--- config.mk ---
export PLATFORM = asap7
export DESIGN_NAME = instr_fetch
export DESIGN_NICKNAME = d
export VERILOG_FILES = /design/src/rtl/instr_fetch.sv
export SDC_FILE = /design/constraint.sdc
export NUM_CORES = 1
export LEC_CHECK = 0
export ABC_AREA = 0
export BUFFER_PORTS_ARGS = -buffer_cell BUFx2_ASAP7_75t_R
export CORE_UTILIZATION = 46
export CORNER = TC
export CTS_CLUSTER_SIZE = 12
export DETAILED_ROUTE_END_ITERATION = 8
export GPL_TIMING_DRIVEN = 0
export PLACE_DENSITY = 0.84
export SETUP_SLACK_MARGIN = 10.0
export SLEW_MARGIN = 20
export SYNTH_ARGS = -nofsm -noshare
export SYNTH_HDL_FRONTEND = slang
export SYNTH_SLANG_ARGS = --single-unit
--- constraint.sdc ---
# times in ps, capacitances in fF
create_clock -name Clk -period 330 [get_ports Clk]
set_input_delay 33 -clock Clk [delete_from_list [all_inputs] [get_ports Clk]]
set_output_delay 33 -clock Clk [all_outputs]
set_load 2 [all_outputs]
--- src/rtl/instr_fetch.sv ---
// instr_fetch -- instruction fetch stage with a three-state request FSM.
//
// The fetch cycle runs IDLE -> FETCH -> HOLD -> FETCH. In FETCH the memory
// request is held at the current PC until IAck arrives. In HOLD the fetched
// word is presented downstream until the consumer accepts it (Stall=0). On
// accept the PC advances to the jump target, the branch target or PC+4, in
// that order of priority.
//
// Ports
//   Clk          in   1   rising-edge clock
//   Clrn         in   1   synchronous active-low reset
//   Stall        in   1   consumer not ready; hold the fetched instruction
//   Branch       in   1   take BranchTarget on next accept
//   BranchTarget in  32   branch destination
//   Jump         in   1   take JumpTarget on next accept (beats Branch)
//   JumpTarget   in  32   jump destination
//   IReq         out  1   instruction-memory request (registered)
//   IAddr        out 32   instruction-memory address (= PC)
//   IAck         in   1   memory response valid, IData valid same cycle
//   IData        in  32   instruction word from memory
//   Valid        out  1   Inst/Imm16/Se/PC4 hold a fetched instruction
//   Inst         out 32   fetched instruction register
//   Imm16        out 16   Inst[15:0], feeds the immediate extender
//   Se           out  1   1 = sign-extend, 0 = zero-extend (andi/ori/xori/lui)
//   PC4          out 32   address of the fetched instruction plus 4
module instr_fetch #(
  parameter logic [31:0] RESET_PC = 32'h0000_0000
) (
  input  logic        Clk,
  input  logic        Clrn,
  input  logic        Stall,
  input  logic        Branch,
  input  logic [31:0] BranchTarget,
  input  logic        Jump,
  input  logic [31:0] JumpTarget,
  output logic        IReq,
  output logic [31:0] IAddr,
  input  logic        IAck,
  input  logic [31:0] IData,
  output logic        Valid,
  output logic [31:0] Inst,
  output logic [15:0] Imm16,
  output logic        Se,
  output logic [31:0] PC4
);

  typedef enum logic [1:0] {
    IDLE  = 2'd0,
    FETCH = 2'd1,
    HOLD  = 2'd2
  } state_e;

  state_e      state_q, state_d;
  logic [31:0] pc_q, pc_d;
  logic [31:0] pc4_q, pc4_d;
  logic [31:0] inst_q, inst_d;
  logic        ireq_q, ireq_d;
  logic        valid_q, valid_d;
  logic [31:0] next_pc;

  // Jump beats Branch beats sequential; only consumed at an accept edge.
  always_comb begin
    next_pc = pc4_q;
    if (Jump) begin
      next_pc = JumpTarget;
    end else if (Branch) begin
      next_pc = BranchTarget;
    end
  end

  always_comb begin
    state_d = state_q;
    pc_d    = pc_q;
    pc4_d   = pc4_q;
    inst_d  = inst_q;
    ireq_d  = ireq_q;
    valid_d = valid_q;
    case (state_q)
      IDLE: begin
        state_d = FETCH;
        ireq_d  = 1'b1;
      end
      FETCH: begin
        if (IAck) begin
          inst_d  = IData;
          pc4_d   = pc_q + 32'd4;
          valid_d = 1'b1;
          ireq_d  = 1'b0;
          state_d = HOLD;
        end
      end
      HOLD: begin
        if (!Stall) begin
          // Targets are word-aligned by clearing the low two bits.
          pc_d    = next_pc & ~32'd3;
          valid_d = 1'b0;
          ireq_d  = 1'b1;
          state_d = FETCH;
        end
      end
      default: begin
        state_d = IDLE;
        ireq_d  = 1'b0;
      end
    endcase
  end

  always_ff @(posedge Clk) begin
    if (!Clrn) begin
      state_q <= IDLE;
      pc_q    <= RESET_PC;
      pc4_q   <= '0;
      inst_q  <= '0;
      ireq_q  <= 1'b0;
      valid_q <= 1'b0;
    end else begin
      state_q <= state_d;
      pc_q    <= pc_d;
      pc4_q   <= pc4_d;
      inst_q  <= inst_d;
      ireq_q  <= ireq_d;
      valid_q <= valid_d;
    end
  end

  assign IReq  = ireq_q;
  assign IAddr = pc_q;
  assign Valid = valid_q;
  assign Inst  = inst_q;
  assign PC4   = pc4_q;
  assign Imm16 = inst_q[15:0];
  // Opcodes 6'h0C..6'h0F share the prefix 4'b0011 and zero-extend.
  assign Se    = (inst_q[31:28] != 4'b0011);

endmodule

Word-level counts from Yosys, hierarchy flattened
Index checks and enable logic that the tools add are counted.

Reduce and logical (&&, ||, !) cells: 6. Muxes and demuxes: 11. Equality and inequality tests: 5. $add $sub $neg: 1. Bitwise logic cells: 1.

Operators with widths (number): 32-bit 2-to-1 mux (2); 32-bit by 3-bit adder with 32-bit output, second input constant (1); 2-bit one-hot mux with 3 select lines (1); 2-bit AND reduction (3); 1-bit 2-to-1 mux (4); 2-bit 2-to-1 mux (2); 2-bit inequality test, second input constant (2); 4-bit by 2-bit inequality test with 1-bit output, second input constant (1); 1-bit one-hot mux with 3 select lines (1); 3-bit AND reduction (1); 2-bit by 1-bit equality test with 1-bit output, second input constant (1); 2-bit equality test, second input constant (1); 2-bit logical NOT (1); 1-bit one-hot mux with 2 select lines (1); 2-bit nonzero test (1); 1-bit inverter (1).

Register bits: 98. Input port bits: 102. Word-level logic and storage cells: 30. Output and inout port bits: 115.

Depth between registers and ports, before layout
Gate-level depths: netlist of run 1.

Depth after elaboration: 3. Depth in mapped cells: 7. Depth with buffers taken out: 5.

Worst setup path before layout of run 1
No wires, ideal clock.

Path kind: flip-flop to flip-flop. From: register pc_q[5], in the netlist IAddr[5]. To: register pc4_q[20], in the netlist PC4[20]. Path slack: 8.7 ps. Clock period less this slack: 321.3 ps. Setup time: 20.4 ps. Data arrival time: 300.9 ps. Data required time: 309.6 ps. Stages on the path, launching flop included: 8. Buffers on the path: 2. Cell sequence: DFFHQNx1 -> OR5x1 -> BUFx3 -> OR4x1 -> BUFx3 -> OR3x1 -> NAND2x1 -> AO32x1.

Word-level cells in the longest chain between the ends: 1.

Ends and longest elaborated chain: start: declaration (RTL line 54) `logic [31:0] pc_q, pc_d;`; start signal: assignment (RTL line 118) `pc_q <= pc_d;`; 32-bit by 3-bit adder with 32-bit output (RTL line 86) `pc4_d = pc_q + 32'd4;`; end signal: assignment (RTL line 119) `pc4_q <= pc4_d;`; end: declaration (RTL line 55) `logic [31:0] pc4_q, pc4_d;`.

No other way between the ends. A chain may end at the register's enable or synchronous reset.

Worst setup path after layout of run 1
Ends and elaborated chain as after synthesis.

==> results of run 1 <==
[layout by cell type, fill, tap and decap left out, drive strengths merged, types with 12 or more instances in the layout]
master  instances
OR3            50
NOR2           35
NAND2          38
AND2           48
INV           102
DFFHQN         95
AO21           12
OR2            37
OR4            12
OA211          70
AND3           16
BUF           300
OA21           40
[repair_timing]
action                                 4_1_cts  5_1_grt
gates cloned                                 1        0
setup buffers                                7        4
endpoints found under the hold margin        1        0
hold buffers                                 2        0
gates resized for setup                      1        0
pin swaps                                    1        7
setup endpoints to repair                   13        5
[sequential cells by signal, summed over array words and instances (netlist names)]
signal and flops:
Inst 32, PC4 30, state_q 2, Valid 1, IAddr 30
[critical path: cells and delay by family (launching register included)]
family / cells / cell delay (ps)
DFF: 1 / 60
buffers and inverters: 2 / 54
and+or+nand+nor: 4 / 158
AOI/OAI and AO/OA: 1 / 27
[how the worst max path moves through the flow]
stage / startpoint / endpoint / slack, ps / cells after the start
floorplan: IAddr[5]$_SDFFE_PN0P_ / PC4[20]$_SDFFE_PN0P_ / 13 / 7
global placement: IAddr[5]$_SDFFE_PN0P_ / PC4[20]$_SDFFE_PN0P_ / -11 / 7
detailed placement: IAddr[5]$_SDFFE_PN0P_ / PC4[20]$_SDFFE_PN0P_ / -16 / 7
CTS: IAddr[6]$_SDFFE_PN0P_ / PC4[20]$_SDFFE_PN0P_ / 12 / 7
global route: IAddr[2]$_SDFFE_PN0P_ / PC4[20]$_SDFFE_PN0P_ / 9 / 7
finish: IAddr[5]$_SDFFE_PN0P_ / PC4[20]$_SDFFE_PN0P_ / 13 / 7
[kinds of logic after synthesis]
logic type,share of synthesized area (%)
buf+inv,12.4
compound gates,20.3
other cells,0.0576
simple gates,28.6
xor+xnor,2.13
flops,36.5
[final cells by class]
type | instances | area (um^2) | area share, %
tap | 94 | 2.74 | 2.80
multi-input combinational | 394 | 38.8 | 39.7
timing repair buffer | 221 | 16.3 | 16.6
clock buffer | 10 | 1.36 | 1.39
buffer | 69 | 5.12 | 5.23
sequential | 95 | 27.7 | 28.3
tie | 4 | 0.175 | 0.179
inverter | 99 | 4.33 | 4.43
clock inverter | 6 | 1.31 | 1.34
[per-layer routing]
layer	global-route usage [%]	vias up	part of all wire [%]
M7	0	-	0
M6	0	0	0
M5	4.95	0	6.4
M4	4.00	136	12
M3	20.7	520	45
M2	24.6	3394	37
M1	-	2606	-
[stage by stage]
| stage | TNS (ps) | power, mW | hold slack, ps | instances |
|---|---|---|---|---|
| global route | 0 | 0.785 | 8.61 | 992 |
| finish | 0 | 0.767 | 10.8 | 992 |
| CTS | 0 | 0.766 | 9.41 | 988 |
| detailed placement | -40.5 | 0.548 | 68.7 | 962 |
| global placement | -17.6 | 0.547 | 67.6 | 962 |
| floorplan | 0 | 0.492 | 46.1 | 661 |
[power by group through the flow]
stage	Clock, mW	Sequential (mW)	Combinational, mW
3_3_place_gp	0	0.385	0.162
2_1_floorplan	0	0.383	0.109
4_1_cts	0.231	0.369	0.165
3_5_place_dp	0	0.385	0.163
5_1_grt	0.242	0.370	0.173
6_report	0.232	0.369	0.165
==> run summary, run 1 <==
Status: complete, no violations
CTS Sinks: 95
GRT overflow: 0
Reg2Reg Setup Slack: 13 ps
Register bit total from synthesis: 95
Die Y: 14.8 um
Crit path cell chain: OR5x1 -> BUFx3 -> OR4x2 -> BUFx6f -> OR3x1 -> NAND2x1 -> AO32x1
Total wire length: 2050 um
Final hold violations: 0
Most common cell in the netlist: INVx1
Critical Path End Type: register
Slew Viols, Final: 0
Synthesis-to-finish area growth: 28.8%
Vias in the first global route: 6,075
Logic pwr share: 21.6%
Internal: 0.541 mW
CP arrival: 372 ps
DRC viols: 0
Top_reg_cell synth: DFFHQNx1
DRT antenna net count: 0
Max Cap Viol: 0
Synth async-reset ratio: 0%
Reg-to-Reg Start: IAddr[5]$_SDFFE_PN0P_
Die Footprint: 220 um^2
Worst-Margin Slew: 68.2 ps
Final Critical Period: 317 ps
Num CTS Buffers: 9
Fraction of layout cells with a size suffix above 1: 56.9%
Syn Inst Count: 658
R2R cell count: 7
CP Launch Type: register
H-Tree Depth: 3
Hold depth: 4
Fin area: 97.8 um^2
Highest Clock Rate: 3150 MHz
Largest fanout on the critical path: 8
I/O pin count: 217
TritonCTS clock tree: done
Sw Share: 29.4%
Post-synth top cells: INVx1 (99), DFFHQNx1 (95), OA211x2 (70)
Port bufs: 207
RSZ-0062 raised after global routing: yes
Core ar.: 162 um^2
Leading area contributor after synthesis: DFFHQNx1
Routed wl M3: 913 um
Final-stage net count: 995
Hold/Removal Path Class: in2reg
Detailed-route via count: 6,656
Hold EP: state_q[0]$_SDFFE_PN0P_
Net Switching: 0.225 mW
First-pass GRT wire length: 3120 um
CTS clk-pin slew, worst paths: 33 ps
Detailed Route Iter0 Violations: 137
Leakage: 97.7 nW
CP max stage delay: 61 ps
Worst Setup Path Type: reg2reg
Worst Hold Launch: Clrn
Seq pwr share: 48.2%
Setup ws final: 12.9 ps
Clock Skews: 5.77 ps
Seq/Total Area, Yosys: 36.5%
Slowest-stage cell, CP: OR4x2
Largest net degree at the start of global routing: 19
Final RePlAce weighted congestion: 0.568
Fill cells: 936
VDD IR max: 3.50 mV
Initial Util: 46.7%
Mean number of vias per cell: 6.71
Total track usage: 11.1%
Pwr/cell area: 7840 nW/um^2
Row count: 47
Die W: 14.8 um
M2 WL: 764 um
Clock root cell: BUFx4
Period utilization: 96.1%
Routed length on M4: 237 um
Router iterations before antenna repair: 4
HPWL after DPL: 1550 um
Mapped Area: 75.9 um^2
Placed cell areas: 93.9 um^2
Deepest clock path buffer count: 2
Clock power share: 30.2%
Synth warn: 1
Mean Syn Cell Area: 0.115 um^2
Final core utilization: 60.2%
Final setup fails: 0
Routed wire per std cell: 2.06 um
Slew margin rel.: 78.7%
Worst slack at placement: -15.9 ps
Post-synth cell types: 24
RR Endpoint: PC4[20]$_SDFFE_PN0P_
Top-area cell type share of the netlist area: 36.5%
Skew-Pair Late Insertion Delay: 69 ps
Antenna diode count: 0
Synth top area cells: DFFHQNx1 (36%), OA211x2 (11%), BUFx2 (6.4%)
CP required: 385 ps
(Power assumes the default switching activity.)
==> inputs of run 2 (changes only) <==
--- a/config.mk
+++ b/config.mk
@@ -9,10 +9,11 @@
 export BUFFER_PORTS_ARGS = -buffer_cell BUFx2_ASAP7_75t_R
 export CORE_UTILIZATION = 46
 export CORNER = TC
+export CTS_BUF_LIST = BUFx16f_ASAP7_75t_R
 export CTS_CLUSTER_SIZE = 12
 export DETAILED_ROUTE_END_ITERATION = 8
 export GPL_TIMING_DRIVEN = 0
-export PLACE_DENSITY = 0.84
+export PLACE_DENSITY = 0.87
 export SETUP_SLACK_MARGIN = 10.0
 export SLEW_MARGIN = 20
 export SYNTH_ARGS = -nofsm -noshare
==> run summary, run 2 (same netlist as run 1, synthesis figures left out) <==
Routed wire per std cell: 2.07 um (was 2.06 um)
Vias in the first global route: 6,227 (was 6,075)
Most frequent cells in the layout: BUFx2 (274), INVx1 (99), DFFHQNx1 (95) (was BUFx2 (277), INVx1 (99), DFFHQNx1 (95))
Reg2Reg Setup Slack: 15 ps (was 13 ps)
Setup TNS: 0 ps (unchanged)
Row count: 47 (unchanged)
Deepest clock path buffer count: 2 (unchanged)
First-pass GRT wire length: 3120 um (about the same)
CP arrival: 359 ps (was 372 ps)
Period utilization: 95.5% (was 96.1%)
Reg area: 27.7 um^2 (unchanged)
Non-filler cells, final: 983 (was 992)
Die Y: 14.8 um (unchanged)
CP max stage delay: 60 ps (was 61 ps)
Clock Skews: 5.17 ps (was 5.77 ps)
Clock root cell: BUFx16f (was BUFx4)
Worst Setup Path Type: reg2reg (unchanged)
Final RePlAce weighted congestion: 0.577 (was 0.568)
Pwr/cell area: 9640 nW/um^2 (was 7840 nW/um^2)
Initial Util: 46.7% (unchanged)
Multi-input gate area: 38.8 um^2 (unchanged)
Fraction of layout cells with a size suffix above 1: 56.5% (was 56.9%)
Final Critical Period: 315 ps (was 317 ps)
DRC viols: 0 (unchanged)
Leakage: 100 nW (was 97.7 nW)
Max Cap Viol: 0 (unchanged)
I/O pin count: 217 (unchanged)
Fill cells: 878 (was 936)
Core ar.: 162 um^2 (unchanged)
CTS clk-pin slew, worst paths: 14 ps (was 33 ps)
Largest fanout on the critical path: 7 (was 8)
Detailed Route Iter0 Violations: 141 (was 137)
HPWL after DPL: 1560 um (was 1550 um)
Final setup fails: 0 (unchanged)
Mean number of vias per cell: 6.65 (was 6.71)
Largest net degree at the start of global routing: 19 (unchanged)
Total wire length: 2030 um (was 2050 um)
Crit path cell chain: OR5x1 -> BUFx3 -> OR4x2 -> OR4x1 -> OA21x2 -> AO32x1 (was OR5x1 -> BUFx3 -> OR4x2 -> BUFx6f -> OR3x1 -> NAND2x1 -> AO32x1)
Placed cell areas: 93.9 um^2 (unchanged)
Max reg flops: 32 (unchanged)
Leading cell type in the layout, fill and taps excluded: BUFx2 (unchanged)
Status: complete, no violations (unchanged)
Hold/Removal Path Class: in2reg (unchanged)
Fin area: 99.2 um^2 (was 97.8 um^2)
Skew-Pair Late Insertion Delay: 51 ps (was 69 ps)
DRT antenna net count: 0 (unchanged)
Num CTS Buffers: 9 (unchanged)
Die W: 14.8 um (unchanged)
Total track usage: 11.1% (about the same)
GRT overflow: 0 (unchanged)
Critical Path End Type: register (unchanged)
Worst-Margin Slew: 66.1 ps (was 68.2 ps)
Router iterations before antenna repair: 4 (unchanged)
RSZ-0062 raised after global routing: yes (unchanged)
Worst slack at placement: -12.0 ps (was -15.9 ps)
Slowest-stage cell, CP: OR4x2 (unchanged)
Die Footprint: 220 um^2 (unchanged)
Highest Clock Rate: 3170 MHz (was 3150 MHz)
TritonCTS clock tree: done (unchanged)
H-Tree Depth: 3 (unchanged)
Hold Buf Count CTS: 0 (was 2)
CP Launch Type: register (unchanged)
CTS Sinks: 95 (unchanged)
Slew margin rel.: 79.4% (was 78.7%)
Placed Instances: 962 (unchanged)
VDD IR max: 4.41 mV (was 3.50 mV)
Synthesis-to-finish area growth: 30.6% (was 28.8%)
Setup ws final: 15.0 ps (was 12.9 ps)
Final hold violations: 0 (unchanged)
CP required: 374 ps (was 385 ps)
Final-stage net count: 986 (was 995)
Detailed-route via count: 6,535 (was 6,656)
Slew Viols, Final: 0 (unchanged)
Port bufs: 207 (unchanged)
Antenna diode count: 0 (unchanged)
-- run 2: changes by cell type in the layout (fill, tap and decap cells not counted), sizes merged --
cell     previous run  this run
BUF               300       293
CKINVDC             3         2
INV               102       101
-- run 2: final cells by class --
cell class	instances	share of cell area (%)
Buffer	69	5.16
Multi-Input combinational cell	394	39.1
Timing Repair Buffer	212	15.7
Tap cell	94	2.76
Tie cell	4	0.176
Clock inverter	4	0.941
Sequential cell	95	27.9
Inverter	99	4.37
Clock buffer	12	3.88
-- run 2: worst max-delay path: cells and delay by family, from the launching register on --
kind	cells	cell delay (ps)
flops	1	54
simple gates	3	166
buf+inv	1	26
compound gates	2	61
-- run 2: timing repair --
action,CTS,global route
setup endpoints to repair,13,1
pin swaps,1,0
setup buffers,5,0
gates resized for setup,1,0
-- run 2: layer usage --
metal,wire length [um],vias up,part of all wire [%],GRT usage [%]
M7,0,-,0,0
M6,2,0,0.099,0
M5,127,2,6.3,4.57
M4,257,152,13,5.09
M3,904,510,45,21.1
M2,737,3282,36,23.5
M1,-,2589,-,-
-- run 2: path summary, 6_finish.rpt --
path,start,end,cells past startpoint
worst min register to register,PC4[16]$_SDFFE_PN0P_,PC4[16]$_SDFFE_PN0P_,2
worst max register to register,IAddr[5]$_SDFFE_PN0P_,PC4[29]$_SDFFE_PN0P_,6
worst min-delay path,Stall,state_q[0]$_SDFFE_PN0P_,3
worst max-delay path,IAddr[5]$_SDFFE_PN0P_,PC4[29]$_SDFFE_PN0P_,6
-- run 2: report_power, final --
| part | leakage, nW | total (mW) | internal, mW | switching [mW] |
|---|---|---|---|---|
| Clock | 6.82 | 0.417 | 0.259 | 0.158 |
| Sequential | 21.1 | 0.375 | 0.365 | 0.00942 |
| Combinational | 72.5 | 0.164 | 0.0878 | 0.0766 |
-- run 2: metrics by stage --
step / util, % / total power [mW] / hold WS [ps]
after global routing: 61.1 / 0.976 / 14.3
after detailed placement: 57.8 / 0.548 / 67.8
final: 61.1 / 0.956 / 13.8
after floorplan: - / 0.492 / 46.1
after global placement: 57.8 / 0.546 / 67.5
after CTS: 61.1 / 0.958 / 13.6
==> inputs of run 3 (changes only) <==
--- a/config.mk
+++ b/config.mk
@@ -14,6 +14,7 @@
 export DETAILED_ROUTE_END_ITERATION = 8
 export GPL_TIMING_DRIVEN = 0
 export PLACE_DENSITY = 0.87
+export REMOVE_ABC_BUFFERS = 1
 export SETUP_SLACK_MARGIN = 10.0
 export SLEW_MARGIN = 20
 export SYNTH_ARGS = -nofsm -noshare
==> run summary, run 3 (same netlist as run 1, synthesis figures left out) <==
Router iterations before antenna repair: 4 (unchanged)
CP required: 372 ps (was 374 ps)
Die W: 14.8 um (unchanged)
Core ar.: 162 um^2 (unchanged)
Slew Viols, Final: 0 (unchanged)
First-pass GRT wire length: 2910 um (was 3120 um)
Detailed Route Iter0 Violations: 120 (was 141)
CP startpoint: IAddr[4]$_SDFFE_PN0P_ (was IAddr[5]$_SDFFE_PN0P_)
Vias in the first global route: 5,955 (was 6,227)
VDD IR max: 4.66 mV (was 4.41 mV)
Multi-input gate area: 38.9 um^2 (was 38.8 um^2)
Fill cells: 850 (was 878)
TritonCTS clock tree: done (unchanged)
Power, Total: 0.905 mW (was 0.956 mW)
Pwr/cell area: 9420 nW/um^2 (was 9640 nW/um^2)
Buffers & Inverters on Critical Path: 1 (unchanged)
Hold depth: 3 (unchanged)
Max Cap Viol: 0 (unchanged)
DRT antenna net count: 0 (unchanged)
RR Endpoint: PC4[28]$_SDFFE_PN0P_ (was PC4[29]$_SDFFE_PN0P_)
CP Launch Type: register (unchanged)
HPWL after DPL: 1350 um (was 1560 um)
CTS clk-pin slew, worst paths: 13 ps (was 14 ps)
Die Footprint: 220 um^2 (unchanged)
I/O pin count: 217 (unchanged)
Worst hold margin: 16.5 ps (was 13.8 ps)
GRT overflow: 0 (unchanged)
Skew-Pair Late Insertion Delay: 49 ps (was 51 ps)
Highest Clock Rate: 3210 MHz (was 3170 MHz)
Leading cell type in the layout, fill and taps excluded: BUFx2 (unchanged)
Initial Util: 46.7% (unchanged)
DRC viols: 0 (unchanged)
Routed wire per std cell: 1.99 um (was 2.07 um)
Hold/Removal Path Class: in2reg (unchanged)
Reg2Reg Setup Slack: 18 ps (was 15 ps)
Crit path cell chain: OR5x2 -> OR4x2 -> BUFx6f -> OR3x1 -> AND4x1 -> AO221x1 (was OR5x1 -> BUFx3 -> OR4x2 -> OR4x1 -> OA21x2 -> AO32x1)
Row count: 47 (unchanged)
Worst-Margin Slew: 240 ps (was 66.1 ps)
Fraction of layout cells with a size suffix above 1: 54.1% (was 56.5%)
Num CTS Buffers: 9 (unchanged)
CP max stage delay: 64 ps (was 60 ps)
Largest net degree at the start of global routing: 102 (was 19)
Final RePlAce weighted congestion: 0.533 (was 0.577)
Worst slack at placement: -53.9 ps (was -12.0 ps)
Worst Hold Launch: Stall (unchanged)
Final Critical Period: 312 ps (was 315 ps)
CP arrival: 354 ps (was 359 ps)
Max reg flops: 32 (unchanged)
Setup ws final: 18.0 ps (was 15.0 ps)
Clock root cell: BUFx16f (unchanged)
Synthesis-to-finish area growth: 26.6% (was 30.6%)
Critical Path End Type: register (unchanged)
RSZ-0062 raised after global routing: no (was yes)
Leakage: 98.8 nW (was 100 nW)
Reg-to-Reg Start: IAddr[4]$_SDFFE_PN0P_ (was IAddr[5]$_SDFFE_PN0P_)
Largest fanout on the critical path: 7 (unchanged)
Die Y: 14.8 um (unchanged)
Period utilization: 94.5% (was 95.5%)
CTS Sinks: 95 (unchanged)
R2R cell count: 6 (unchanged)
Total wire length: 1860 um (was 2030 um)
Port bufs: 208 (was 207)
Deepest clock path buffer count: 2 (unchanged)
Antenna diode count: 0 (unchanged)
Detailed-route via count: 6,282 (was 6,535)
Final hold violations: 0 (unchanged)
Mean number of vias per cell: 6.73 (was 6.65)
Slew margin rel.: 25.1% (was 79.4%)
Final core utilization: 59.2% (was 61.1%)
Hold EP: state_q[0]$_SDFFE_PN0P_ (unchanged)
Final-stage net count: 936 (was 986)
Status: complete, no violations (unchanged)
Setup TNS: 0 ps (unchanged)
Most frequent cells in the layout: BUFx2 (207), INVx1 (99), DFFHQNx1 (95) (was BUFx2 (274), INVx1 (99), DFFHQNx1 (95))
Total track usage: 10.1% (was 11.1%)
Clock Skews: 4.85 ps (was 5.17 ps)
Slowest-stage cell, CP: OR4x2 (unchanged)
H-Tree Depth: 3 (unchanged)
Cell family with most CP delay: simple AND/OR/NAND/NOR gates (unchanged)
Final setup fails: 0 (unchanged)
Reg area: 27.7 um^2 (unchanged)
Worst Setup Path Type: reg2reg (unchanged)
-- run 3: repair_timing --
item | CTS | global route
setup buffers | 8 | 1
pin swaps | 2 | 0
resized for setup | 3 | 1
hold buffers | 0 | 0
setup endpoints to repair | 19 | 2
-- run 3: worst min-delay path, delay by kind of cell --
| kind | cells | cell delay [ps] |
|---|---|---|
| AO/OA/AOI/OAI | 1 | 21 |
| buffers and inverters | 1 | 16 |
| AND/OR/NAND/NOR | 1 | 8 |
-- run 3: layout make-up --
type,count,area share [%]
tap,94,2.85
clock inverter,6,0.637
timing repair buffer,231,19.1
multi-input combinational,394,40.5
clock buffer,10,3.34
inverter,99,4.51
tie,4,0.182
sequential,95,28.8
-- run 3: per-layer routing --
layer | GRT usage (%) | routed length, um | part of all wire, % | up-vias
M7 | 0 | 0 | 0 | -
M6 | 0 | 0 | 0 | 0
M5 | 3.96 | 98 | 5.3 | 0
M2 | 23.3 | 734 | 39 | 3235
M3 | 18.8 | 830 | 45 | 433
M1 | - | - | - | 2489
M4 | 3.60 | 198 | 11 | 125
-- run 3: worst max path at each step --
stage / slack [ps] / endpoint / depth (start not counted)
detailed placement: -54 / PC4[29]$_SDFFE_PN0P_ / 5
floorplan: -40 / IAddr[10]$_SDFFE_PN0P_ / 3
finish: 18 / PC4[28]$_SDFFE_PN0P_ / 6
global placement: -94 / PC4[20]$_SDFFE_PN0P_ / 5
CTS: 15 / PC4[28]$_SDFFE_PN0P_ / 6
global route: 11 / PC4[28]$_SDFFE_PN0P_ / 6
-- run 3: report_power, final --
| group | switching, mW | total (mW) | internal (mW) | leakage, nW |
|---|---|---|---|---|
| clock | 0.154 | 0.373 | 0.219 | 5.88 |
| sequential | 0.0101 | 0.376 | 0.366 | 21.1 |
| combinational | 0.0716 | 0.156 | 0.0844 | 71.9 |
| total | 0.236 | 0.905 | 0.669 | 98.8 |
-- run 3: stage by stage --
stage | instances | cell area [um^2]
floorplan | 592 | 71.0
global placement | 894 | 88.9
detailed placement | 908 | 91.2
CTS | 932 | 95.9
global route | 933 | 96.1
finish | 933 | 96.1
